<file path="src/rtl/seq_det_ctrl.sv">
// Configurable serial pattern detector: up to 8-bit pattern, overlapping or
// non-overlapping matching, optional match-count target that ends a run.
//
// state | meaning
// IDLE  | config accepted, waiting for start
// RUN   | shifting serial bits, counting matches
// DONE  | one-cycle done pulse after target reached
module seq_det_ctrl (
    input  logic       clk,
    input  logic       rst,
    input  logic       cfg_valid,
    output logic       cfg_ready,
    input  logic [7:0] cfg_pattern,
    input  logic [2:0] cfg_len,
    input  logic       cfg_overlap,
    input  logic [7:0] cfg_target,
    input  logic       start,
    input  logic       abort,
    input  logic       x,
    input  logic       x_valid,
    output logic       y,
    output logic       busy,
    output logic       done,
    output logic [7:0] match_cnt
);

    typedef enum logic [1:0] {
        IDLE = 2'd0,
        RUN  = 2'd1,
        DONE = 2'd2
    } state_t;

    state_t     state;
    logic [7:0] pat_q;
    logic [2:0] len_q;
    logic       ovl_q;
    logic [7:0] tgt_q;
    logic       cfg_loaded;
    logic [6:0] hist;
    logic [3:0] fill;

    logic [7:0] window;
    logic [7:0] mask;
    logic       match;
    logic [7:0] cnt_inc;
    logic [3:0] fill_inc;

    // Newest bit sits in window[0]; only the low L bits take part in the compare.
    assign window   = {hist, x};
    assign mask     = 8'hFF >> (3'd7 - len_q);
    assign match    = (state == RUN) && x_valid && !abort
                      && (fill >= {1'b0, len_q})
                      && (((window ^ pat_q) & mask) == 8'h00);
    assign cnt_inc  = (match_cnt == 8'hFF) ? 8'hFF : match_cnt + 8'd1;
    assign fill_inc = (fill == 4'd8) ? 4'd8 : fill + 4'd1;

    assign y         = match;
    assign cfg_ready = (state == IDLE);
    assign busy      = (state == RUN);
    assign done      = (state == DONE);

    always_ff @(posedge clk or negedge rst) begin
        if (!rst) begin
            state      <= IDLE;
            pat_q      <= 8'h00;
            len_q      <= 3'd0;
            ovl_q      <= 1'b0;
            tgt_q      <= 8'h00;
            cfg_loaded <= 1'b0;
            hist       <= 7'd0;
            fill       <= 4'd0;
            match_cnt  <= 8'h00;
        end else begin
            case (state)
                IDLE: begin
                    if (cfg_valid) begin
                        pat_q      <= cfg_pattern;
                        len_q      <= cfg_len;
                        ovl_q      <= cfg_overlap;
                        tgt_q      <= cfg_target;
                        cfg_loaded <= 1'b1;
                    end
                    // A config offered alongside start counts as loaded for that start.
                    if (start && (cfg_loaded || cfg_valid)) begin
                        state     <= RUN;
                        hist      <= 7'd0;
                        fill      <= 4'd0;
                        match_cnt <= 8'h00;
                    end
                end
                RUN: begin
                    if (abort) begin
                        state <= IDLE;
                    end else if (x_valid) begin
                        if (match) begin
                            match_cnt <= cnt_inc;
                            if (ovl_q) begin
                                hist <= window[6:0];
                                fill <= fill_inc;
                            end else begin
                                hist <= 7'd0;
                                fill <= 4'd0;
                            end
                            if ((tgt_q != 8'h00) && (cnt_inc == tgt_q)) begin
                                state <= DONE;
                            end
                        end else begin
                            hist <= window[6:0];
                            fill <= fill_inc;
                        end
                    end
                end
                DONE: begin
                    state <= IDLE;
                end
                default: begin
                    state <= IDLE;
                end
            endcase
        end
    end

endmodule

</file>
<file path="config.mk">
export PLATFORM = ihp-sg13g2
export DESIGN_NAME = seq_det_ctrl
export DESIGN_NICKNAME = d
export VERILOG_FILES = /design/src/rtl/seq_det_ctrl.sv
export SDC_FILE = /design/constraint.sdc
export NUM_CORES = 1
export LEC_CHECK = 0
export ABC_AREA = 1
export BUFFER_PORTS_ARGS = -buffer_cell sg13g2_buf_2
export CORE_UTILIZATION = 60
export CTS_CLUSTER_DIAMETER = 200
export DETAILED_ROUTE_END_ITERATION = 8
export GPL_ROUTABILITY_DRIVEN = 0
export PLACE_DENSITY = 0.86
export SYNTH_ARGS = -nofsm -noshare
export SYNTH_HDL_FRONTEND = slang
export SYNTH_SLANG_ARGS = --single-unit
</file>
<file path="constraint.sdc">
create_clock -name clk -period 2.5 [get_ports clk]
set_input_delay 0.5 -clock clk [delete_from_list [all_inputs] [get_ports clk]]
set_output_delay 0.5 -clock clk [all_outputs]
set_load 0.02 [all_outputs]
</file>
* After elaboration in Yosys (flattened, before gate mapping)
Cells that the tools add are included.
** Storage, ports and cells
- Output and inout bits :: 12
- Bits in registers :: 42
** Cells by class
- Order comparisons :: 1
- Reductions and logical operators :: 16
- Shift operators :: 1
- Equality and inequality tests :: 12
- Bitwise logic cells :: 2
- Add/sub/neg operators :: 3
- Multiplexer cells :: 25
** Operators by type and width (number)
- 2-to-1 mux 8 bit :: 5
- 2-to-1 mux 7 bit :: 5
- 2-to-1 mux 4 bit :: 6
- one-hot mux 8 bit (2 select lines) :: 1
- one-hot mux 7 bit (2 select lines) :: 1
- 2-to-1 mux 2 bit :: 5
- adder 8 x 1 -> 8 bit (second input constant) :: 1
- AND 8 bit :: 1
- equality test 8 bit :: 1
- equality test 8 bit (second input constant) :: 1
- zero test 8 bit :: 1
- one-hot mux 4 bit (2 select lines) :: 1
- AND reduction 4 bit :: 2
- nonzero test 8 bit :: 1
- >> shifter 8 x 3 -> 8 bit (first input constant) :: 1
- XOR 8 bit :: 1
- logical AND 1 bit :: 6
- inequality test 2 bit (second input constant) :: 3
- inequality test 3 bit (second input constant) :: 2
- AND reduction 5 bit :: 1
- adder 4 x 1 -> 4 bit (second input constant) :: 1
- equality test 4 bit (second input constant) :: 1
- >= comparator 4 x 3 -> 1 bit :: 1
- one-hot mux 2 bit (2 select lines) :: 1
- 10 further kinds :: 10

* Depth between registers and ports, before layout
Gate-level depths: netlist of run 1.
- Depth in word-level cells :: 9
- Mapped depth :: 14
- Depth with buffers taken out :: 14

* Least setup slack after synthesis of run 1
Ideal clock, no wire load.
- Path type :: in2out
- Start :: input abort
- End :: output y
- Arrival :: 1.007 ns
- Data required time :: 2.000 ns
- Path slack :: 0.993 ns
- Stages :: 6
- Cells stage by stage :: nand3b_1 > a21oi_1 > nand2b_1 > nor2_1 > nand2_1 > inv_1
** On the way
- Word-level cells in the longest chain between the ends :: 4
** Ends and longest elaborated chain
- start, declared :: RTL line 18 : input logic abort,
- zero test 1 bit :: RTL line 51 : assign match = (state == RUN) && x_valid && !abort
- logical AND 1 bit :: RTL line 51
- logical AND 1 bit :: RTL line 52 : && (fill >= {1'b0, len_q})
- logical AND 1 bit :: RTL line 53 : && (((window ^ pat_q) & mask) == 8'h00);
- end, declared :: RTL line 21 : output logic y,
Every way passes these cells.

* Final worst setup path of run 1
- Start :: register state[0]
- End :: output y
** On the way
- Word-level cells in the longest chain between the ends :: 5
** Ends and longest elaborated chain
- start, declared :: RTL line 33 : state_t state;
- start signal, assigned :: RTL line 64 : state <= IDLE;
- start signal, assigned :: RTL line 85 : state <= RUN;
- start signal, assigned :: RTL line 93 : state <= IDLE;
- equality test 2 x 1 -> 1 bit :: RTL line 51
- logical AND 1 bit (2 in series) :: RTL line 51
- logical AND 1 bit :: RTL line 52
- logical AND 1 bit :: RTL line 53
Every way passes these cells.

==> run summary, run 1 <==
CTS H-tree lvls: 3
Antenna cells: 0
Vias: 1874
Total Power: 1.77 mW
Final period util: 78.3%
Pre-CTS WS: 0.766 ns
Number of synthesis warnings: 1
Num CTS Buffers: 9
Total wire length: 6830 um
Largest family of logic cells by synthesized area: simple AND/OR/NAND/NOR gates
Slew HR: 88.4%
GRT overflow: 0
Root buf cell: buf_4
Yosys cell types: 24
Setup repair after global routing missed its margin: false
Worst hold path class: flip-flop to flip-flop
Metal4 Use GR: 0%
Seq/Total Area, Yosys: 51.9%
Cell taking the most area after synthesis: dfrbpq_1
Reg clk slew, reported paths: 0.04 ns
Post-Syn Area: 3960 um2
Drt wl/cell: 21.5 um
Metal2 Usage GRT: 19.5%
Critical path origin: state[0]$_DFFE_PN0P_
Final net count: 341
Setup crit end kind: output pin
Area grow syn2layout: 14.3%
Vias in the first global route: 1849
Worst Skew: 0.00766 ns
I/O pins: 39
Initial Util: 61.9%
Hpwl dp: 5350 um
Status: finished clean
CTS tree: built
Chip height: 116 um
Worst Slack Setup Final: 0.543 ns
Final worst path period need: 1.96 ns
PortBufs: 38
Initial antenna violation count: 0
Max-fanout violation count: 0
Critical Path Start Type: flip-flop
Simple-gate area share of the yosys netlist: 23.0%
Iteration-0 DRC Markers: 83
Drt pass-1 iters: 4
Maximum vdd drop: 0.00510 V
Worst R2R Setup Slack: 0.70 ns
Setup bufs post-CTS: 0
Synth top area share: 51.9%
Post-synthesis compound-gate area fraction: 10.0%
Final non-filler cell total: 318
Worst endpoint required time: 2.00 ns
Worst r2r src: match_cnt[0]$_DFFE_PN0P_
Syn Area/Cell: 15.5 um2
Gr usage total: 7.26%
Comb power frac: 19.9%
Synth Instances: 256
Well Taps: 0
Die Span X: 116 um
Seq pwr share: 63.5%
First-pass GRT wire length: 11000 um
Global-route Metal3 utilization: 10.7%
PwrDens: 391 nW/um2
Fin util: 70.7%
Multiplexer share of the synthesized area: 4.12%
Final Max Slew Viols: 0
Busiest grt layer: Metal2
Vias per inst: 5.89
Syn_nets: 283
Ratio of cells with drive above 1 in the final layout: 16.7%
Hold buffer count at cts: 0
Core area: 6400 um2
CTS resizes: 0
XOR/XNOR Fraction of Synth Area: 5.86%
Max clock buf depth: 2
Detailed-route DRC error count: 0
Crit path arrival time: 1.46 ns
Top cells by area, synth: dfrbpq_1 (52%), nand2_1 (9.5%), a21oi_1 (6.2%), xnor2_1 (5.1%), nor2_1 (4.6%)
Setup TNS: 0 ns
Int Pwr: 1.35 mW
Largest net degree at the start of global routing: 9
CTS Sinks: 42
Placed Cells: 303
Critical path type: flip-flop to output pin
Switching share of power: 23.8%
Die ar.: 13500 um2
Antenna violation net count after detailed routing: 0
Cell Rows: 21
P_sw: 0.421 mW
Final hold violation count: 0
Clock power share: 16.5%
Seq cells post-synth: 42
Worst-Margin Slew: 0.292 ns
Fmax: 0.511 GHz
Max-cap violations: 0
Hold path start: cfg_loaded$_DFFE_PN0P_
Critical path peak fanout: 5
Setup violators final: 0
Pleak: 140 nW
Worst skew pair latency: 0.23 ns
## cells by family (layout without fill, tap and decap cells)
family,count (synthesis),count (layout)
compound gates,43,43
buf+inv,33,95
mux,9,9
xor+xnor,16,16
flops,42,42
simple gates,113,113
## worst max-delay path: stages (launching register included)
cell and delay, ns:
dfrbpq_1 0.19, nor2b_1 0.28, nand3b_1 0.21, a21oi_1 0.11, nand2b_1 0.07, nor2_1 0.06
nand2_1 0.11, inv_1 0.09, buf_2 0.12
## through the flow
| stage | area, um2 | hold WS (ns) |
|---|---|---|
| 6_report | 4530 | 0.289 |
| 3_5_place_dp | 4360 | 0.280 |
| 2_1_floorplan | 3960 | 0.264 |
| 3_3_place_gp | 4360 | 0.278 |
| 4_1_cts | 4530 | 0.293 |
| 5_1_grt | 4530 | 0.304 |
## power groups by stage
stage                     combinational [mW]  sequential (mW)  clock (mW)
after global placement                 0.334             1.13           0
after CTS                              0.352             1.13       0.301
after global routing                   0.393             1.14       0.325
final                                  0.353             1.13       0.293
after floorplan                        0.240             1.13           0
after detailed placement               0.347             1.14           0
## worst paths after layout
path	endpoint	depth (start not counted)
hold / removal	cfg_loaded$_DFFE_PN0P_	1
max in group asynchronous	match_cnt[7]$_DFFE_PN0P_	3
setup reg to reg	state[0]$_DFFE_PN0P_	12
hold reg to reg	cfg_loaded$_DFFE_PN0P_	1
min in group asynchronous	pat_q[1]$_DFFE_PN0P_	1
setup / recovery	y	8
## Yosys cell counts
library cell and n:
xnor2_1 14, nand2_2 2, and2_1 1, nor2_2 1
buf_1 5, nand3_1 16, nor3_2 1, a21oi_2 1
a22oi_1 1, a21oi_1 27, xor2_1 2, nor3_1 3
nand2_1 52, o21ai_1 14, nand3b_1 1, nand4_1 4
mux2_1 9, dfrbpq_1 42, inv_1 26, buf_2 1
nor2_1 25, nand2b_1 4, nor2b_1 3, buf_4 1
## layout make-up
cell class,count,area (um2)
clock buffers,9,131
multi-input cells,181,1700
fillers,312,1870
inverters,26,142
flip-flops and latches,42,2060
repair buffers,54,463
clock inverters,6,32.7
## layout by cell type (no fill, tap or decap)
| master | count |
|---|---|
| a21oi_2 | 1 |
| and2_1 | 1 |
| nand2b_1 | 4 |
| buf_4 | 9 |
| nor3_2 | 1 |
| nand3_1 | 16 |
| xor2_1 | 2 |
| nand4_1 | 4 |
| inv_1 | 32 |
| nor2_1 | 25 |
| mux2_1 | 9 |
| xnor2_1 | 14 |
| nand2_1 | 52 |
| nor2_2 | 1 |
| buf_2 | 39 |
| dfrbpq_1 | 42 |
| nand3b_1 | 1 |
| a22oi_1 | 1 |
| buf_1 | 15 |
| nor3_1 | 3 |
| nor2b_1 | 3 |
| o21ai_1 | 14 |
| a21oi_1 | 27 |
| nand2_2 | 2 |
## per-layer routing
layer / up-vias / routed length (um)
Metal1: 985 / -
Metal4: 0 / 288
Metal3: 70 / 3000
Metal2: 819 / 3540
Metal5: - / 0
## sequential cells by signal (all words and copies together), names as in the netlist
register / count
state: 2
ovl_q: 1
pat_q: 8
hist: 7
cfg_loaded: 1
match_cnt: 8
fill: 4
tgt_q: 8
len_q: 3
(Power assumes the default switching activity.)
==> inputs of run 2 (changes only) <==
- ABC_AREA: 1 -> 0
- CORE_UTILIZATION: 60 -> 57
- PLACE_DENSITY: 0.86 -> 0.81
- clock period: 2.5 -> 1.9 ns (I/O delays scaled with it)
==> run summary, run 2 <==
Fmax: 0.604 GHz
Worst skew pair latency: 0.22 ns (about the same)
Crit path arrival time: 1.27 ns (-0.19 ns)
Ys flop type: dfrbpq_1
Worst r2r src: match_cnt[3]$_DFFE_PN0P_
CP max-delay cell: nor3_2
Worst Skew: 0.00401 ns (-0.00365 ns)
Seq cells post-synth: 42 (unchanged)
Antenna violation net count after detailed routing: 0 (unchanged)
Setup repair after global routing missed its margin: false
Reg clk slew, reported paths: 0.04 ns (about the same)
I/O pins: 39 (unchanged)
Crit-path max cell delay: 0.23 ns (-0.05 ns)
Vias in the first global route: 2074 (+12%)
Die ar.: 14900 um2 (+10%)
Worst endpoint required time: 1.52 ns (-0.48 ns)
Max clock buf depth: 2 (unchanged)
Critical path peak fanout: 6 (+1)
Syn Area/Cell: 17.9 um2 (+16%)
Top cells by area, synth: dfrbpq_1 (48%), mux2_1 (12%), o21ai_1 (4.4%), a22oi_1 (3.5%), xor2_1 (3.4%)
Pleak: 173 nW (+23%)
Crit path capture: y
Hold Slack: 0.285 ns (-0.00400 ns)
Worst hold path class: flip-flop to flip-flop
Drt wl/cell: 25.6 um (+19%)
PwrDens: 509 nW/um2 (+30%)
Vias per inst: 6.41 (+8.7%)
Max-cap violations: 0 (unchanged)
Total wire length: 7740 um (+13%)
Final Max Slew Viols: 0 (unchanged)
Initial antenna violation count: 0 (unchanged)
First-pass GRT wire length: 12700 um (+15%)
Critical path type: flip-flop to output pin
Num CTS Buffers: 9 (unchanged)
Chip height: 122 um (+4.9%)
Placed Cells: 287 (-5.3%)
Critical path origin: state[1]$_DFFE_PN0P_
Die Span X: 122 um (+4.9%)
Iteration-0 DRC Markers: 96 (+16%)
CTS tree: built
Worst hold path stage count: 1 (unchanged)
Most frequent cell after synthesis: dfrbpq_1
Area grow syn2layout: 12.5%
Setup crit end kind: output pin
Critical Path Start Type: flip-flop
Fin util: 67.5% (-3.2 points)
Max-fanout violation count: 0 (unchanged)
Top flop regs: match_cnt x8, pat_q x8, tgt_q x8
Setup TNS: 0 ns (unchanged)
Post-Syn Area: 4310 um2 (+8.9%)
Yosys cell types: 30 (+25%)
Final worst path period need: 1.65 ns
Critical path, cell by cell: nand2b_2 -> nor2_2 -> nand4_1 -> nor3_2 -> buf_2
CTS resizes: 0 (unchanged)
Post-synth top cells: dfrbpq_1 (42), mux2_1 (29), o21ai_1 (21)
Seq/Total Area, Yosys: 47.7% (-4.2 points)
R2R depth: 6 (-6)
FF-to-FF End: state[1]$_DFFE_PN0P_
Root buf cell: buf_4
Hold buffer count at cts: 0 (unchanged)
Number of synthesis warnings: 1 (unchanged)
Detailed-route DRC error count: 0 (unchanged)
Setup bufs post-CTS: 0 (unchanged)
CTS Sinks: 42 (unchanged)
Hpwl dp: 6050 um (+13%)
Maximum vdd drop: 0.00285 V (-44%)
Final period util: 87.1%
Syn_nets: 268 (-5.3%)
Filler cells: 348 (+12%)
Final non-filler cell total: 302 (-5.0%)
Worst R2R Setup Slack: 0.39 ns (-0.31 ns)
Gr usage total: 7.64% (+0.37 points)
PortBufs: 38 (unchanged)
Commonest non-fill, non-tap cells in the layout: dfrbpq_1 (42), buf_2 (39), mux2_1 (29), o21ai_1 (21), inv_1 (19)
Status: finished clean
Final net count: 325 (-4.7%)
Slew HR: 84.4% (-4.0 points)
Initial Util: 60.0% (-1.9 points)
CTS H-tree lvls: 3 (unchanged)
Well Taps: 0 (unchanged)
Antenna cells: 0 (unchanged)
Setup violators final: 0 (unchanged)
Largest net degree at the start of global routing: 9 (unchanged)
GRT overflow: 0 (unchanged)
Cell taking the most area after synthesis: dfrbpq_1
Drt pass-1 iters: 4 (unchanged)
Synth Instances: 241 (-5.9%)
Cell Rows: 22 (+4.8%)
Final hold violation count: 0 (unchanged)
Worst-Margin Slew: 0.392 ns (+0.100 ns)
Synth top area share: 47.7% (-4.2 points)
Commonest non-fill, non-tap cell in the layout: dfrbpq_1
Ratio of cells with drive above 1 in the final layout: 18.2% (+1.5 points)
Core area: 7190 um2 (+12%)
Vias: 1935 (+3.3%)
## run 2: cell count changes after synthesis, sizes merged, moves of 12 or more
cell	previous run	this run
nor2	26	11
nand2	54	9
mux2	9	29
a21oi	28	7
inv	26	13
a22oi	1	14
and2	1	13
## run 2: final cells by class
type,count,area (um2),share of cell area (%)
clock buffers,9,131,2.69
clock inverters,6,32.7,0.673
inverters,13,70.8,1.46
multi-input cells,177,2090,43.1
flip-flops and latches,42,2060,42.4
repair buffers,55,470,9.69
## run 2: worst min path at each step
stage	endpoint	slack, ns	start
2_1_floorplan	cfg_loaded$_DFFE_PN0P_	0.26	cfg_loaded$_DFFE_PN0P_
3_3_place_gp	cfg_loaded$_DFFE_PN0P_	0.27	cfg_loaded$_DFFE_PN0P_
3_5_place_dp	cfg_loaded$_DFFE_PN0P_	0.28	cfg_loaded$_DFFE_PN0P_
4_1_cts	cfg_loaded$_DFFE_PN0P_	0.29	cfg_loaded$_DFFE_PN0P_
5_1_grt	cfg_loaded$_DFFE_PN0P_	0.30	cfg_loaded$_DFFE_PN0P_
6_report	cfg_loaded$_DFFE_PN0P_	0.29	cfg_loaded$_DFFE_PN0P_
## run 2: cell families after synthesis
| family | count (synthesis) | share of synthesized area [%] |
|---|---|---|
| AO/OA/AOI/OAI | 49 | 11.6 |
| XOR/XNOR | 18 | 6.06 |
| buffers and inverters | 22 | 3.87 |
| flip-flops | 42 | 47.7 |
| multiplexers | 29 | 12.2 |
| AND/OR/NAND/NOR | 81 | 18.6 |
## run 2: layer usage
metal   wire length, um  track usage (%)  part of all wire [%]  vias to the layer above
Metal2             3840             18.4                    50                      880
Metal5                0                0                     0                        -
Metal1                -                -                     -                     1005
Metal3             3670             12.8                    47                       50
Metal4              231                0                   3.0                        0
## run 2: critical path, delay by kind of cell (launching register included)
family	cells	cell delay (ns)
flip-flops	1	0.22
buffers and inverters	1	0.16
AND/OR/NAND/NOR	4	0.68
## run 2: where the power goes
part           switching [mW]  internal, mW
clock                   0.198         0.183
combinational           0.260         0.289
sequential              0.122          1.42
## run 2: stage by stage
stage | instance area, um2 | power, mW | setup slack (ns)
after detailed placement | 4690 | 2.10 | 0.275
after CTS | 4850 | 2.48 | 0.228
after global placement | 4690 | 2.08 | 0.349
final | 4850 | 2.47 | 0.246
after floorplan | 4310 | 1.94 | 0.566
after global routing | 4850 | 2.59 | 0.128
==> inputs of run 3 (changes only) <==
- ABC_AREA: 0 -> 1
- CORE_UTILIZATION: 57 -> 56
- RECOVER_POWER: default -> 50
==> run summary, run 3 (synthesis gave the netlist of run 1 again) <==
Status: finished clean
Critical path peak fanout: 5 (-1)
Total wire length: 6850 um (-11%)
Ratio of cells with drive above 1 in the final layout: 15.9% (-2.3 points)
Core area: 6630 um2 (-7.7%)
Max-cap violations: 0 (unchanged)
Fmax: 0.586 GHz (-3.0%)
Maximum vdd drop: 0.00561 V (+97%)
Final Max Slew Viols: 0 (unchanged)
Setup TNS: 0 ns (unchanged)
FF-to-FF End: state[0]$_DFFE_PN0P_
Vias: 1844 (-4.7%)
Die Span X: 119 um (-2.4%)
Initial antenna violation count: 0 (unchanged)
Worst Skew: 0.00669 ns (+0.00267 ns)
Critical Path Start Type: flip-flop
Initial Util: 59.7% (-0.28 points)
Design area: 4550 um2 (-6.2%)
Die ar.: 14200 um2 (-4.7%)
Hold path start: cfg_loaded$_DFFE_PN0P_
Final period util: 89.8% (+2.7 points)
PortBufs: 38 (unchanged)
Gr usage total: 7.21% (-0.43 points)
Detailed-route DRC error count: 0 (unchanged)
Critical path origin: state[0]$_DFFE_PN0P_
Worst-Margin Slew: 0.245 ns (-0.147 ns)
Well Taps: 0 (unchanged)
Hpwl dp: 5480 um (-9.4%)
Iteration-0 DRC Markers: 68 (-29%)
Crit path capture: y
Final non-filler cell total: 321 (+6.3%)
Drt pass-1 iters: 4 (unchanged)
Root buf cell: buf_4
Setup violators final: 0 (unchanged)
Final worst path period need: 1.71 ns (+0.0519 ns)
Worst R2R Setup Slack: 0.29 ns (-0.10 ns)
Worst skew pair latency: 0.23 ns (about the same)
Reg clk slew, reported paths: 0.04 ns (about the same)
I/O pins: 39 (unchanged)
Placed Cells: 306 (+6.6%)
Num CTS Buffers: 9 (unchanged)
Final hold violation count: 0 (unchanged)
Worst endpoint required time: 1.52 ns (about the same)
Crit path arrival time: 1.33 ns (+0.06 ns)
PwrDens: 510 nW/um2 (+0.20%)
Largest net degree at the start of global routing: 9 (unchanged)
Commonest non-fill, non-tap cell in the layout: nand2_1
CTS H-tree lvls: 3 (unchanged)
Area grow syn2layout: 14.8%
Critical path type: flip-flop to output pin
First-pass GRT wire length: 11200 um (-11%)
Chip height: 119 um (-2.4%)
Final net count: 344 (+5.8%)
Setup bufs post-CTS: 0 (unchanged)
Commonest non-fill, non-tap cells in the layout: nand2_1 (52), dfrbpq_1 (42), buf_2 (36), inv_1 (32), a21oi_1 (27)
DP Area: 4380 um2 (-6.5%)
Hold Slack: 0.303 ns (+0.0180 ns)
Pleak: 150 nW (-13%)
CTS tree: built
Max-fanout violation count: 0 (unchanged)
Top flop regs: match_cnt x8, pat_q x8, tgt_q x8
CTS Sinks: 42 (unchanged)
Slew HR: 90.2% (+5.8 points)
Worst r2r src: match_cnt[0]$_DFFE_PN0P_
Vias per inst: 5.74 (-10%)
GRT overflow: 0 (unchanged)
Max clock buf depth: 2 (unchanged)
Antenna cells: 0 (unchanged)
Worst hold path class: flip-flop to flip-flop
Cell Rows: 21 (-4.5%)
Setup crit end kind: output pin
Vias in the first global route: 1909 (-8.0%)
Drt wl/cell: 21.4 um (-17%)
R2R depth: 12 (+6)
Antenna violation net count after detailed routing: 0 (unchanged)
[run 3: changes by cell type in the layout (fill, tap and decap cells not counted), sizes merged, moves of 12 or more]
| cell | delta |
|---|---|
| a21oi | +21 |
| nor2 | +15 |
| and2 | -12 |
| mux2 | -20 |
| inv | +13 |
| nand2 | +45 |
| a22oi | -13 |
[run 3: where the power goes]
group | switching [mW] | internal [mW]
clock network | 0.201 | 0.183
registers | 0.0816 | 1.40
logic | 0.259 | 0.195
[run 3: worst min-delay path by stage]
stage                                         to  slack [ns]  cells past startpoint
final                     cfg_loaded$_DFFE_PN0P_        0.30                      1
after floorplan           cfg_loaded$_DFFE_PN0P_        0.26                      1
after global routing        tgt_q[2]$_DFFE_PN0P_        0.29                      3
after CTS                 cfg_loaded$_DFFE_PN0P_        0.30                      1
after global placement    cfg_loaded$_DFFE_PN0P_        0.28                      1
after detailed placement  cfg_loaded$_DFFE_PN0P_        0.29                      1
[run 3: critical path, cell delays in order (launching register included)]
cell,delay [ns]
dfrbpq_1,0.20
nor2b_2,0.18
nand3b_1,0.16
a21oi_1,0.10
nand2b_1,0.07
nor2_1,0.06
nand2_1,0.11
inv_1,0.10
buf_2,0.13
[run 3: cell type report]
class | count | area, um2
Sequential cell | 42 | 2060
Clock buffer | 9 | 131
Clock inverter | 6 | 32.7
Multi-Input combinational cell | 181 | 1710
Fill cell | 345 | 2080
Inverter | 26 | 142
Timing Repair Buffer | 57 | 479
[run 3: per-layer routing]
| metal | routed length, um | part of all wire (%) | vias up | global-route usage [%] |
|---|---|---|---|---|
| Metal1 | - | - | 994 | - |
| Metal2 | 3360 | 49 | 823 | 17.1 |
| Metal3 | 3360 | 49 | 27 | 12.3 |
| Metal4 | 135 | 2.0 | 0 | 0 |
| Metal5 | 0 | 0 | - | 0 |
[run 3: timing repair]
item	CTS	global route
gates resized for setup	0	1
hold buffers	0	0
setup endpoints to repair	0	1
[run 3: stage by stage]
step	utilization [%]	total power, mW	setup slack [ns]
5_1_grt	68.6	2.44	-0.00212
4_1_cts	68.6	2.33	0.0341
2_1_floorplan	-	1.80	0.525
6_report	68.6	2.32	0.194
3_3_place_gp	66.1	1.93	0.284
3_5_place_dp	66.1	1.95	0.250
